==> src/rtl/apply_sign_defs.sv <==
// Shared definitions for the serial sign-application block: state encodings
// and the default data width.
package apply_sign_defs;

  localparam int DEFAULT_WIDTH = 8;

  typedef enum logic [1:0] {
    ST_IDLE  = 2'd0,
    ST_SHIFT = 2'd1,
    ST_DONE  = 2'd2
  } state_e;

endpackage

==> src/rtl/serial_neg_bit.sv <==
// One bit of LSB-first two's-complement negation: bits are copied up to and
// including the first 1, and every bit after it is inverted.
module serial_neg_bit (
  input  logic in_bit,
  input  logic neg,
  input  logic seen_one,
  output logic out_bit,
  output logic seen_one_next
);

  assign out_bit       = in_bit ^ (neg & seen_one);
  assign seen_one_next = seen_one | in_bit;

endmodule

==> src/rtl/apply_sign_serial.sv <==
// Restores a sign onto an unsigned magnitude, one bit per clock LSB-first,
// producing a two's-complement result plus an overflow flag.
module apply_sign_serial
  import apply_sign_defs::*;
#(
  parameter int width = DEFAULT_WIDTH
) (
  input  logic                    clk,
  input  logic                    rst_n,
  input  logic                    start,
  input  logic [width-1:0]        mag,
  input  logic                    is_negative,
  output logic                    busy,
  output logic                    done,
  output logic signed [width-1:0] num_signed,
  output logic                    overflow
);

  // One extra counter bit so the increment past width-1 never wraps.
  localparam int CW = $clog2(width) + 1;
  localparam logic [CW-1:0] LAST_BIT = CW'(width - 1);

  state_e           state_q, state_d;
  logic [width-1:0] shift_q, shift_d;
  logic [width-1:0] mag_q,   mag_d;
  logic [width-1:0] acc_q,   acc_d;
  logic [width-1:0] num_q,   num_d;
  logic [CW-1:0]    cnt_q,   cnt_d;
  logic             sign_q,  sign_d;
  logic             seen_q,  seen_d;
  logic             ovf_q,   ovf_d;

  logic cell_out;
  logic cell_seen;
  logic ovf_calc;

  serial_neg_bit u_cell (
    .in_bit        (shift_q[0]),
    .neg           (sign_q),
    .seen_one      (seen_q),
    .out_bit       (cell_out),
    .seen_one_next (cell_seen)
  );

  // Positive values need a clear MSB; negatives may reach exactly -2**(width-1).
  assign ovf_calc = sign_q ? (mag_q[width-1] & (|mag_q[width-2:0]))
                           : mag_q[width-1];

  always_comb begin
    state_d = state_q;
    shift_d = shift_q;
    mag_d   = mag_q;
    acc_d   = acc_q;
    num_d   = num_q;
    cnt_d   = cnt_q;
    sign_d  = sign_q;
    seen_d  = seen_q;
    ovf_d   = ovf_q;
    unique case (state_q)
      ST_IDLE: begin
        if (start) begin
          state_d = ST_SHIFT;
          shift_d = mag;
          mag_d   = mag;
          sign_d  = is_negative;
          seen_d  = 1'b0;
          cnt_d   = '0;
          acc_d   = '0;
        end
      end
      ST_SHIFT: begin
        shift_d = shift_q >> 1;
        seen_d  = cell_seen;
        acc_d   = {cell_out, acc_q[width-1:1]};
        cnt_d   = cnt_q + 1'b1;
        // The port only changes here, so partial results never leak out.
        if (cnt_q == LAST_BIT) begin
          state_d = ST_DONE;
          num_d   = {cell_out, acc_q[width-1:1]};
          ovf_d   = ovf_calc;
        end
      end
      ST_DONE: begin
        state_d = ST_IDLE;
      end
      default: begin
        state_d = ST_IDLE;
      end
    endcase
  end

  always_ff @(posedge clk) begin
    if (!rst_n) begin
      state_q <= ST_IDLE;
      shift_q <= '0;
      mag_q   <= '0;
      acc_q   <= '0;
      num_q   <= '0;
      cnt_q   <= '0;
      sign_q  <= 1'b0;
      seen_q  <= 1'b0;
      ovf_q   <= 1'b0;
    end else begin
      state_q <= state_d;
      shift_q <= shift_d;
      mag_q   <= mag_d;
      acc_q   <= acc_d;
      num_q   <= num_d;
      cnt_q   <= cnt_d;
      sign_q  <= sign_d;
      seen_q  <= seen_d;
      ovf_q   <= ovf_d;
    end
  end

  assign busy       = (state_q == ST_SHIFT);
  assign done       = (state_q == ST_DONE);
  assign num_signed = num_q;
  assign overflow   = ovf_q;

endmodule

==> config.mk <==
export PLATFORM = ihp-sg13g2
export DESIGN_NAME = apply_sign_serial
export DESIGN_NICKNAME = d
export VERILOG_FILES = /design/src/rtl/apply_sign_defs.sv /design/src/rtl/serial_neg_bit.sv /design/src/rtl/apply_sign_serial.sv
export SDC_FILE = /design/constraint.sdc
export NUM_CORES = 1
export LEC_CHECK = 0
export BUFFER_PORTS_ARGS = -buffer_cell sg13g2_buf_2
export CORE_MARGIN = 18
export CORE_UTILIZATION = 36
export CTS_CLUSTER_DIAMETER = 200
export DETAILED_ROUTE_END_ITERATION = 8
export HOLD_SLACK_MARGIN = 0.15
export PLACE_DENSITY_LB_ADDON = 0.1
export SYNTH_ARGS = -nofsm -noshare
export SYNTH_HDL_FRONTEND = slang
export SYNTH_SLANG_ARGS = --single-unit
==> constraint.sdc <==
create_clock -name clk -period 1.36 [get_ports clk]
set_input_delay 0.204 -clock clk [delete_from_list [all_inputs] [get_ports clk]]
set_output_delay 0.204 -clock clk [all_outputs]
set_load 0.01 [all_outputs]
Yosys cells after proc, flatten, opt, wreduce, memory -nomap -nowiden
Index checks and enable logic that the tools add are counted.
{ "word_totals": {"register_bits": 41, "input_bits": 12, "output_inout_bits": 11, "word_cells": 38} }
{ "op_classes": {"add_sub_neg": 1, "n_eq_ne": 5, "mux": 12, "bitwise_logic": 4, "reduce_logical": 7} }
{ "op_table": {"columns": ["operator", "n"], "rows": [
  ["$pmux W8 S2", 2],
  ["$mux W8", 2],
  ["$pmux W4 S2", 1],
  ["$reduce_and A2 Y1", 4],
  ["$reduce_or A7 Y1", 1],
  ["$add A4 B1 Y4 const B", 1],
  ["$eq A4 B3 Y1 const B", 1],
  ["$mux W2", 2],
  ["$mux W4", 1],
  ["$pmux W2 S2", 1],
  ["$and A1 B1 Y1", 2],
  ["$eq A2 B1 Y1 const B", 1],
  ["$eq A2 B2 Y1 const B", 1],
  ["$logic_not A2 Y1", 1],
  ["$mux W1", 2],
  ["$ne A2 B1 Y1 const B", 1],
  ["$ne A2 B2 Y1 const B", 1],
  ["$pmux W1 S2", 1],
  ["$reduce_bool A2 Y1", 1],
  ["$or A1 B1 Y1", 1],
  ["$xor A1 B1 Y1", 1]
]} }

Logic depth before layout (Yosys ltp)
Gate-level depths: netlist (run 1).
{ "depth": {"depth_word": 3, "mapped_depth": 6, "depth_no_buf": 4} }

Modules after synthesis
From an unflattened synthesis (run 1), not the netlist that was laid out.
{ "hier_totals": {"cells_unflattened": 182, "area_unflattened_um2": 3323.6} }
{ "by_module_without_submodules": {"columns": ["module", "instances", "cells_per_inst", "area_each_um2", "seq_area_each_um2"], "rows": [
  ["apply_sign_serial", 1, 179, 3287.4, 1959.6],
  ["serial_neg_bit", 1, 3, 36.3, 0.0]
]} }

Worst setup path after synthesis (run 1)
No wires, ideal clock.
{ "synth_path": {"kind": "flip-flop to flip-flop", "from": "register state_q[1]", "to": "register ovf_q, in the netlist overflow", "setup_ns": 0.126, "arrival_time_ns": 0.797, "required_ns": 1.234, "slack_ns": 0.437, "path_stages_with_launch": 7, "n_path_buf": 2, "period_less_slack_ns": 0.923, "path_cell_list": "dfrbpq_1 buf_8 nand2b_2 nor3_2 buf_8 nand3_1 a21oi_1"} }
{ "synth_between": {"elab_chain_cells": 2} }
{ "synth_lines": {"columns": ["item", "line_no", "rtl"], "rows": [
  ["from (decl)", "apply_sign_serial.sv:23", "state_e state_q, state_d;"],
  ["from (signal assigned)", "apply_sign_serial.sv:104", "state_q <= state_d;"],
  ["$eq A2 B1 Y1", "apply_sign_serial.sv:59", "unique case (state_q)"],
  ["$reduce_and A2 Y1 (no source line)", null, null],
  ["to (signal assigned)", "apply_sign_serial.sv:112", "ovf_q <= ovf_d;"],
  ["to (decl)", "apply_sign_serial.sv:31", "logic ovf_q, ovf_d;"]
]} }
Every way passes these cells.
A chain may end at the register's enable or synchronous reset.

Final worst setup path (run 1)
{ "layout_path": {"from": "register state_q[1]", "to": "output busy"} }
{ "layout_between": {"elab_chain_cells": 1} }
{ "layout_lines": {"columns": ["item", "line_no", "rtl"], "rows": [
  ["$eq A2 B1 Y1", "apply_sign_serial.sv:116", "assign busy = (state_q == ST_SHIFT);"],
  ["to (decl)", "apply_sign_serial.sv:13", "output logic busy,"]
]} }
Every way passes these cells.

==> results of run 1 <==
==> registers in the layout, indices dropped and copies added (netlist names), 2 cells and up <==
name,count
mag_q,8
state_q,2
acc_q,7
cnt_q,4
num_signed,8
shift_q,8
==> path summary, 6_finish.rpt <==
kind / slack (ns) / startpoint / end
hold reg to reg: 0.30 / seen_q / seen_q
setup / recovery: 0.14 / state_q[1] / busy
setup reg to reg: 0.33 / cnt_q[0] / num_signed[6]
hold / removal: 0.17 / mag[7] / shift_q[7]
==> repair_timing <==
action,CTS,global route
hold endpoints to repair,0,0
setup endpoints to repair,0,1
resized for setup,0,1
==> metal layers <==
metal	vias up	GRT usage, %	share of wire [%]
Metal1	773	-	-
Metal2	592	11.7	55
Metal3	4	7.29	45
Metal4	0	0	0.42
Metal5	-	0	0
==> final cells by class <==
| type | instances | area (µm²) | share of cell area (%) |
|---|---|---|---|
| clock buffer | 9 | 131 | 3.28 |
| multi-input combinational | 122 | 1200 | 30.2 |
| tie | 40 | 290 | 7.28 |
| timing repair buffer | 39 | 345 | 8.65 |
| inverter | 10 | 56.2 | 1.41 |
| sequential | 40 | 1960 | 49.2 |
==> power by group through the flow <==
stage | registers [mW] | clock network, mW | logic [mW]
after floorplan | 1.67 | 0 | 0.0948
after global placement | 1.68 | 0 | 0.133
after detailed placement | 1.68 | 0 | 0.132
after CTS | 1.66 | 0.527 | 0.133
after global routing | 1.66 | 0.577 | 0.151
final | 1.65 | 0.508 | 0.133
==> logic make-up (layout without fill, tap and decap cells) <==
group,Yosys count,after routing
AND/OR/NAND/NOR,68,68
other,1,40
buffers and inverters,21,58
AO/OA/AOI/OAI,43,43
multiplexers,9,9
XOR/XNOR,2,2
flip-flops,40,40
==> per-stage QoR <==
| step | std cells | instance area (µm²) | utilization (%) | power (mW) |
|---|---|---|---|---|
| floorplan | 223 | 3650 | - | 1.76 |
| finish | 260 | 3990 | 43.9 | 2.30 |
| global placement | 251 | 3850 | 42.5 | 1.81 |
| global route | 260 | 3990 | 43.9 | 2.38 |
| detailed placement | 251 | 3850 | 42.5 | 1.81 |
| CTS | 260 | 3980 | 43.9 | 2.32 |
==> cells in the final DEF, fill, tap and decap left out, drive strengths merged, types with 2 or more instances in the layout <==
| cell type | instances |
|---|---|
| buf | 48 |
| dfrbpq | 40 |
| tiehi | 40 |
| a21oi | 20 |
| nor2 | 17 |
| nand2 | 16 |
| nand2b | 12 |
| and2 | 10 |
| inv | 10 |
| o21ai | 9 |
| mux2 | 9 |
| a22oi | 8 |
| nor3 | 7 |
| a221oi | 4 |
| xnor2 | 2 |
| a21o | 2 |
| nand3 | 2 |
==> critical path, delay by kind of cell (launching register included) <==
family        cells  cell delay (ns)
buf+inv           4             0.42
flops             1             0.22
simple gates      1             0.14
==> run metrics, run 1 <==
XOR/XNOR share of the synthesized area=less than 1%; final WL=5420 µm; largest net degree at the start of global routing=9; Post-synth top cells=dfrbpq_1 (40), a21oi_1 (20), nor2_1 (17); # Taps=0; Slew headroom=91.4%; Core ar.=between 0.009 and 0.01 mm²; Max Cap Violations=0; # fillers=563; starting density of the core=37.1%; DPL Wire Length=4090 µm; wire length of the first global-routing pass=8710 µm; sw power=about 0.36 mW; CTS tree=done; CP peak stage delay=0.22 ns; first-pass detailed-route iteration total=4; wl on Metal2=between 2000 and 3000 µm; multiplexer share of the synthesized area=slightly below 5%; Worst R2R Path Depth=6; # rows=25; simple-gate area share of the yosys netlist=17.2%; Int Pwr=1.94 mW; 1st-iter DRT viols=58; hold slack=0.173 ns; Compound-Gate Fraction of Synth Area=12.9%; GP Congestion=0.452; peak supply drop=6220 µV; status=finished clean; die height=around 130 µm; unrepaired setup endpoints after global routing=no; CTS Sinks=40; Slew @ Worst Pin=roughly 0.21 ns; WS Path Type=reg -> out; Setup WS post-layout=0.141 ns; PortBufs=22; unique cell type count in the Yosys netlist=26; fin crit share=89.6%; main combinational cell family by area after synthesis=simple AND/OR/NAND/NOR gates; WL Metal3=between 2000 and 2500 µm; Avg Cell Area, Syn=18.3 µm²; most common cell in the netlist=dfrbpq_1; startpoint types=flip-flop; via count=1369; main area contributors after synthesis=dfrbpq_1 (58%), a21oi_1 (5.4%), mux2_1 (4.9%), nor2_1 (3.7%), nand2_1 (3.5%); CTS Buffer Depth=2; final setup vio count=0; Reg power frac=72.1%; final-report hold violation count=0; number of vias per cell=5.27; gr usage total=4.60%; Layout area overhead=18.5%; Placement Setup Slack=0.261 ns; post-synthesis sequential area ratio=58.3%; clk root buf=buf_4; post-CTS setup repair buffer count=0; most used cell, CP=buf_2; initial antenna violation count=0; P_leak=329 nW; I/O Pins=23; clock latency on the worst-skew pair=0.23 ns; post-cts hold buffer count=0; clk slew on worst S/H paths=around 0.04 ns; antenna-violating nets left=0; gr ovfl total=0; nets=between 200 and 300; CP cell instances=nand2b_2, buf_1, inv_2, buf_2, buf_2; combinational cell fraction of total power=5.8%; CP Max Fanout=8; Slowest cell on crit path=dfrbpq_1; hold path depth=3; DIE AREA=0.0176 mm²; vias in the first global route=approximately 1400; drt drc=0; post-synth top area share=58.3%; min Tclk post-route=1.22 ns; count of pins over their slew limit=0; Yosys reg bits=40; switching share of power=between 15 and 20%; Routed Metal4 length=23 µm; warnings from Yosys=1; Synth area leader=dfrbpq_1; antenna fix cells=0; CTS H-tree lvls=3; Die X=roughly 130 µm; Setup TNS=0 ns; Crit path arrival time=1.01 ns; Critical Path End Type=primary output; share of layout cells above drive strength 1=15.0%; FMAX=around 0.82 GHz; cells after synthesis=184; clock share of power=22.1%; Pwr per Cell Area=576 mW/mm²; CP required=roughly 1.2 ns; wire per inst=20.8 µm; pins over their fanout limit=0; Most used DFF post-synth=dfrbpq_1; TritonCTS buffer count=9; Hold WC Path Type=in -> reg; Clock Skews=0.00569 ns; synthesized cell area=between 0.003 and 0.004 mm²
(Power assumes the default switching activity.)
==> run 2: changes to the inputs <==
--- a/config.mk
+++ b/config.mk
@@ -6,6 +6,8 @@
 export NUM_CORES = 1
 export LEC_CHECK = 0
 export BUFFER_PORTS_ARGS = -buffer_cell sg13g2_buf_2
+export CELL_PAD_IN_SITES_DETAIL_PLACEMENT = 0
+export CELL_PAD_IN_SITES_GLOBAL_PLACEMENT = 1
 export CORE_MARGIN = 18
 export CORE_UTILIZATION = 36
 export CTS_CLUSTER_DIAMETER = 200
==> run metrics, run 2 (synthesized netlist as in run 1, its figures left out) <==
CP cell instances=nand2b_2, inv_2, buf_1, buf_2; CP peak stage delay=0.23 ns (about the same); antenna fix cells=0 (unchanged); clk slew on worst S/H paths=0.04 ns (about the same); nets=272 (-0.73%); gr usage total=4.61% (+0.012 points); FMAX=0.856 GHz (+4.3%); Crit path max-delay family=buffers and inverters; antenna-violating nets left=0 (unchanged); Hold Crit Endpoint=mag_q[4]; final WL=5390 µm (-0.55%); leading cell types in the layout, fill and taps excluded=dfrbpq_1 (40), tiehi (40), buf_2 (24), a21oi_1 (20), nor2_1 (17); clock latency on the worst-skew pair=0.23 ns (about the same); count of pins over their slew limit=0 (unchanged); CTS Buffer Depth=2 (unchanged); buffer and inverter count on the worst path=3 (-1); via count=1359 (-0.73%); number of vias per cell=5.27 (about the same); min Tclk post-route=1.17 ns (-0.0502 ns); # rows=25 (unchanged); CTS Sinks=40 (unchanged); Die X=133 µm (unchanged); # Taps=0 (unchanged); starting density of the core=37.1% (unchanged); Layout area overhead=17.5%; Clock Skews=0.00334 ns (-0.00235 ns); Slowest cell on crit path=dfrbpq_1; post-cts hold buffer count=0 (unchanged); TritonCTS buffer count=9 (unchanged); P_leak=331 nW (+0.66%); Critical Path End Type=primary output; Hold WC Path Type=in -> reg; Slew headroom=91.7% (+0.24 points); Routed Metal4 length=48 µm (+110%); Worst R2R Path Depth=5 (-1); CP Max Fanout=6 (-2); Critical R2R Capture=mag_q[6]; Max Cap Violations=0 (unchanged); first-pass detailed-route iteration total=4 (unchanged); final-report hold violation count=0 (unchanged); PortBufs=22 (unchanged); gr ovfl total=0 (unchanged); CTS tree=done; wl on Metal2=2670 µm (-10%); Pwr per Cell Area=578 mW/mm² (+0.41%); WS Path Type=reg -> out; # fillers=572 (+1.6%); wire per inst=20.9 µm (+0.22%); hold path depth=2 (-1); initial antenna violation count=0 (unchanged); CP required=1.16 ns (about the same); Crit path arrival time=0.96 ns (-0.05 ns); Reg-to-Reg Start=state_q[1]; Core ar.=0.00907 mm² (unchanged); final setup vio count=0 (unchanged); fin crit share=85.9% (-3.7 points); GP Congestion=0.462 (+2.1%); vias in the first global route=1492 (+3.6%); Setup TNS=0 ns (unchanged); startpoint types=flip-flop; drt drc=0 (unchanged); utilization after layout=43.6% (-0.36 points); unrepaired setup endpoints after global routing=no; I/O Pins=23 (unchanged); die height=133 µm (unchanged); status=finished clean; DIE AREA=0.0176 mm² (unchanged); peak supply drop=4880 µV (-22%); share of layout cells above drive strength 1=14.3% (-0.66 points); CTS resizes=0 (unchanged); wire length of the first global-routing pass=8800 µm (+0.99%); 1st-iter DRT viols=58 (unchanged); DPL Wire Length=4180 µm (+2.4%); post-route cell area=0.00395 mm² (-0.82%); post-CTS setup repair buffer count=0 (unchanged); hold_sp=rst_n; largest net degree at the start of global routing=9 (unchanged); CTS H-tree lvls=3 (unchanged); placed cell areas=0.00382 mm² (-0.80%); clk root buf=buf_4; reg-to-reg setup timing slack=0.23 ns (-0.10 ns); WL Metal3=2670 µm (+10%); Slew @ Worst Pin=0.209 ns (-0.00595 ns); pins over their fanout limit=0 (unchanged)
run 2: cell types whose count changed in the layout (fill, tap and decap cells not counted), sizes merged:
cell  before  now
buf       48   46
run 2: report_power, final:
| part | internal (mW) | total, mW | switching, mW |
|---|---|---|---|
| Combinational | 0.0561 | 0.133 | 0.0773 |
| Sequential | 1.64 | 1.66 | 0.0172 |
| Clock | 0.242 | 0.498 | 0.255 |
run 2: worst max path at each step:
stage	startpoint	to	slack, ns	depth (start not counted)
detailed placement	start	mag_q[6]	0.20	6
finish	state_q[0]	busy	0.19	4
global placement	start	sign_q	0.24	6
global route	state_q[0]	busy	0.08	4
CTS	state_q[0]	busy	0.16	4
floorplan	state_q[1]	overflow	0.44	6
run 2: per-stage QoR:
stage	total power, mW	setup WS [ns]	cells	hold WS, ns
after detailed placement	1.81	0.196	249	0.280
after global placement	1.81	0.240	249	0.280
after global routing	2.38	0.0764	258	0.168
final	2.29	0.192	258	0.173
after CTS	2.32	0.159	258	0.172
after floorplan	1.76	0.437	223	0.262
run 2: worst reg2reg max path, stage by stage, from the launching register on:
cell and delay (ns):
dfrbpq_1 0.18, buf_1 0.13, nor3_1 0.19, buf_1 0.25, mux2_1 0.21, and2_1 0.07
run 2: routing by layer:
metal | vias to the layer above | global-route usage [%] | share of wire, %
Metal4 | 0 | 0 | 0.89
Metal2 | 588 | 10.5 | 50
Metal1 | 763 | - | -
Metal3 | 8 | 8.16 | 50
Metal5 | - | 0 | 0
run 2: area by class of cell:
| type | count | area [µm²] | share of cell area [%] |
|---|---|---|---|
| sequential | 40 | 1960 | 49.6 |
| multi-input combinational | 122 | 1200 | 30.5 |
| timing repair buffer | 37 | 312 | 7.89 |
| tie | 40 | 290 | 7.34 |
| clock buffer | 9 | 131 | 3.30 |
| inverter | 10 | 56.2 | 1.42 |
==> run 3: changes to the inputs <==
--- a/config.mk
+++ b/config.mk
@@ -5,13 +5,13 @@
 export SDC_FILE = /design/constraint.sdc
 export NUM_CORES = 1
 export LEC_CHECK = 0
-export BUFFER_PORTS_ARGS = -buffer_cell sg13g2_buf_2
 export CELL_PAD_IN_SITES_DETAIL_PLACEMENT = 0
 export CELL_PAD_IN_SITES_GLOBAL_PLACEMENT = 1
-export CORE_MARGIN = 18
+export CORE_MARGIN = 20
 export CORE_UTILIZATION = 36
 export CTS_CLUSTER_DIAMETER = 200
 export DETAILED_ROUTE_END_ITERATION = 8
+export DONT_BUFFER_PORTS = 1
 export HOLD_SLACK_MARGIN = 0.15
 export PLACE_DENSITY_LB_ADDON = 0.1
 export SYNTH_ARGS = -nofsm -noshare
==> run metrics, run 3 (synthesized netlist as in run 1, its figures left out) <==
clock latency on the worst-skew pair=0.23 ns (about the same); Pwr per Cell Area=594 mW/mm² (+2.7%); clk root buf=buf_4; CP required=1.47 ns (+0.31 ns); fin crit share=84.1% (-1.8 points); switching share of power=15.3% (+0.033 points); gr usage total=4.57% (-0.044 points); largest net degree at the start of global routing=19 (+10); I/O Pins=23 (unchanged); leading cell types in the layout, fill and taps excluded=dfrbpq_1 (40), tiehi (40), a21oi_1 (20), nor2_1 (17), nand2_1 (16); WS Path Type=reg -> reg; DPL Wire Length=4250 µm (+1.7%); min Tclk post-route=1.14 ns (-0.0246 ns); Slew headroom=91.4% (-0.28 points); nets=255 (-6.3%); status=finished clean; clk slew on worst S/H paths=0.04 ns (about the same); Hold WC Path Type=in -> reg; Reg power frac=72.4% (about the same); Slew @ Worst Pin=0.216 ns (+0.00713 ns); final WL=5810 µm (+7.7%); starting density of the core=38.4% (+1.4 points); count of pins over their slew limit=0 (unchanged); Routed Metal4 length=144 µm (+200%); Layout area overhead=14.5%; wl on Metal2=3070 µm (+15%); Non-Filler Instances=241 (-6.6%); Setup WS post-layout=0.216 ns (+0.0246 ns); post-CTS setup repair buffer count=0 (unchanged); final-report hold violation count=0 (unchanged); DIE AREA=0.0187 mm² (+6.1%); share of layout cells above drive strength 1=5.81% (-8.5 points); FMAX=0.874 GHz (+2.1%); WL Metal3=2590 µm (-2.9%); wire per inst=24.1 µm (+15%); TritonCTS buffer count=9 (unchanged); Max Cap Violations=0 (unchanged); combinational cell fraction of total power=5.7% (about the same); drt drc=0 (unchanged); final setup vio count=0 (unchanged); # rows=24 (-4.0%); die height=137 µm (+3.0%); startpoint types=flip-flop; Setup TNS=0 ns (unchanged); unrepaired setup endpoints after global routing=no; sw power=0.351 mW (+0.30%); Critical Path End Type=flip-flop; P_leak=315 nW (-4.7%); first-pass detailed-route iteration total=4 (unchanged); CTS Sinks=40 (unchanged); number of vias per cell=5.59 (+6.2%); peak supply drop=5730 µV (+17%); pins over their fanout limit=0 (unchanged); antenna-violating nets left=0 (unchanged); antenna fix cells=0 (unchanged); 1st-iter DRT viols=56 (-3.4%); clock share of power=21.9% (about the same); GP Congestion=0.492 (+6.6%); wire length of the first global-routing pass=8960 µm (+1.9%); Int Pwr=1.94 mW (about the same); placed insts=223 (-10%); gr ovfl total=0 (unchanged); CTS H-tree lvls=3 (unchanged); PortBufs=0 (-100%); Crit path arrival time=1.25 ns (+0.29 ns); vias in the first global route=1375 (-7.8%); Clock Skews=0.00321 ns (-0.000130 ns); CP Max Fanout=8 (+2); via count=1348 (-0.81%); utilization after layout=44.0% (+0.43 points); Die X=137 µm (+3.0%); Core ar.=0.00875 mm² (-3.5%); # Taps=0 (unchanged); initial antenna violation count=0 (unchanged); # fillers=560 (-2.1%); CTS tree=done; Placement Setup Slack=0.213 ns (+0.0170 ns); CTS Buffer Depth=2 (unchanged)
## run 3: cell types whose count changed in the layout (fill, tap and decap cells not counted), sizes merged
cell,before,now
dlygate4sd3,0,7
buf,46,22
## run 3: path summary, 6_finish.rpt
check	startpoint	endpoint	slack (ns)	cells after the start
hold reg to reg	seen_q	seen_q	0.29	2
setup reg to reg	state_q[0]	num_signed[1]	0.22	5
hold / removal	rst_n	mag_q[7]	0.17	2
setup / recovery	state_q[0]	num_signed[1]	0.22	5
## run 3: per-layer routing
metal | global-route usage (%) | part of all wire [%] | up-vias
Metal5 | 0 | 0 | -
Metal4 | 0.179 | 2.5 | 0
Metal3 | 7.26 | 45 | 30
Metal2 | 11.3 | 53 | 581
Metal1 | - | - | 737
## run 3: critical path: stages, from the launching register on
cell and delay [ns]:
dfrbpq_1 0.28, nand2b_2 0.16, nor3_2 0.22, buf_1 0.20
nand2b_1 0.11, a21oi_1 0.06
## run 3: per-stage QoR
stage / power (mW) / area (µm²) / hold WS, ns
after floorplan: 1.76 / 3650 / 0.262
after global placement: 1.78 / 3590 / 0.277
after detailed placement: 1.79 / 3590 / 0.284
after CTS: 2.31 / 3840 / 0.163
after global routing: 2.37 / 3850 / 0.151
final: 2.29 / 3850 / 0.167
## run 3: layout make-up
class,instances,area (µm²),area share [%]
Tie cell,40,290,7.54
Clock buffer,9,131,3.39
Inverter,10,56.2,1.46
Timing Repair Buffer,20,210,5.46
Multi-Input combinational cell,122,1200,31.3
Sequential cell,40,1960,50.9
## run 3: power groups by stage
stage | sequential [mW] | combinational (mW) | clock (mW)
global placement | 1.67 | 0.110 | 0
CTS | 1.66 | 0.129 | 0.526
detailed placement | 1.68 | 0.110 | 0
global route | 1.66 | 0.146 | 0.570
floorplan | 1.67 | 0.0948 | 0
finish | 1.66 | 0.131 | 0.502
## run 3: repair_timing
| action | CTS | global route |
|---|---|---|
| gates resized for setup | 0 | 0 |
| hold buffers | 7 | 0 |
| hold endpoints to repair | 21 | 0 |
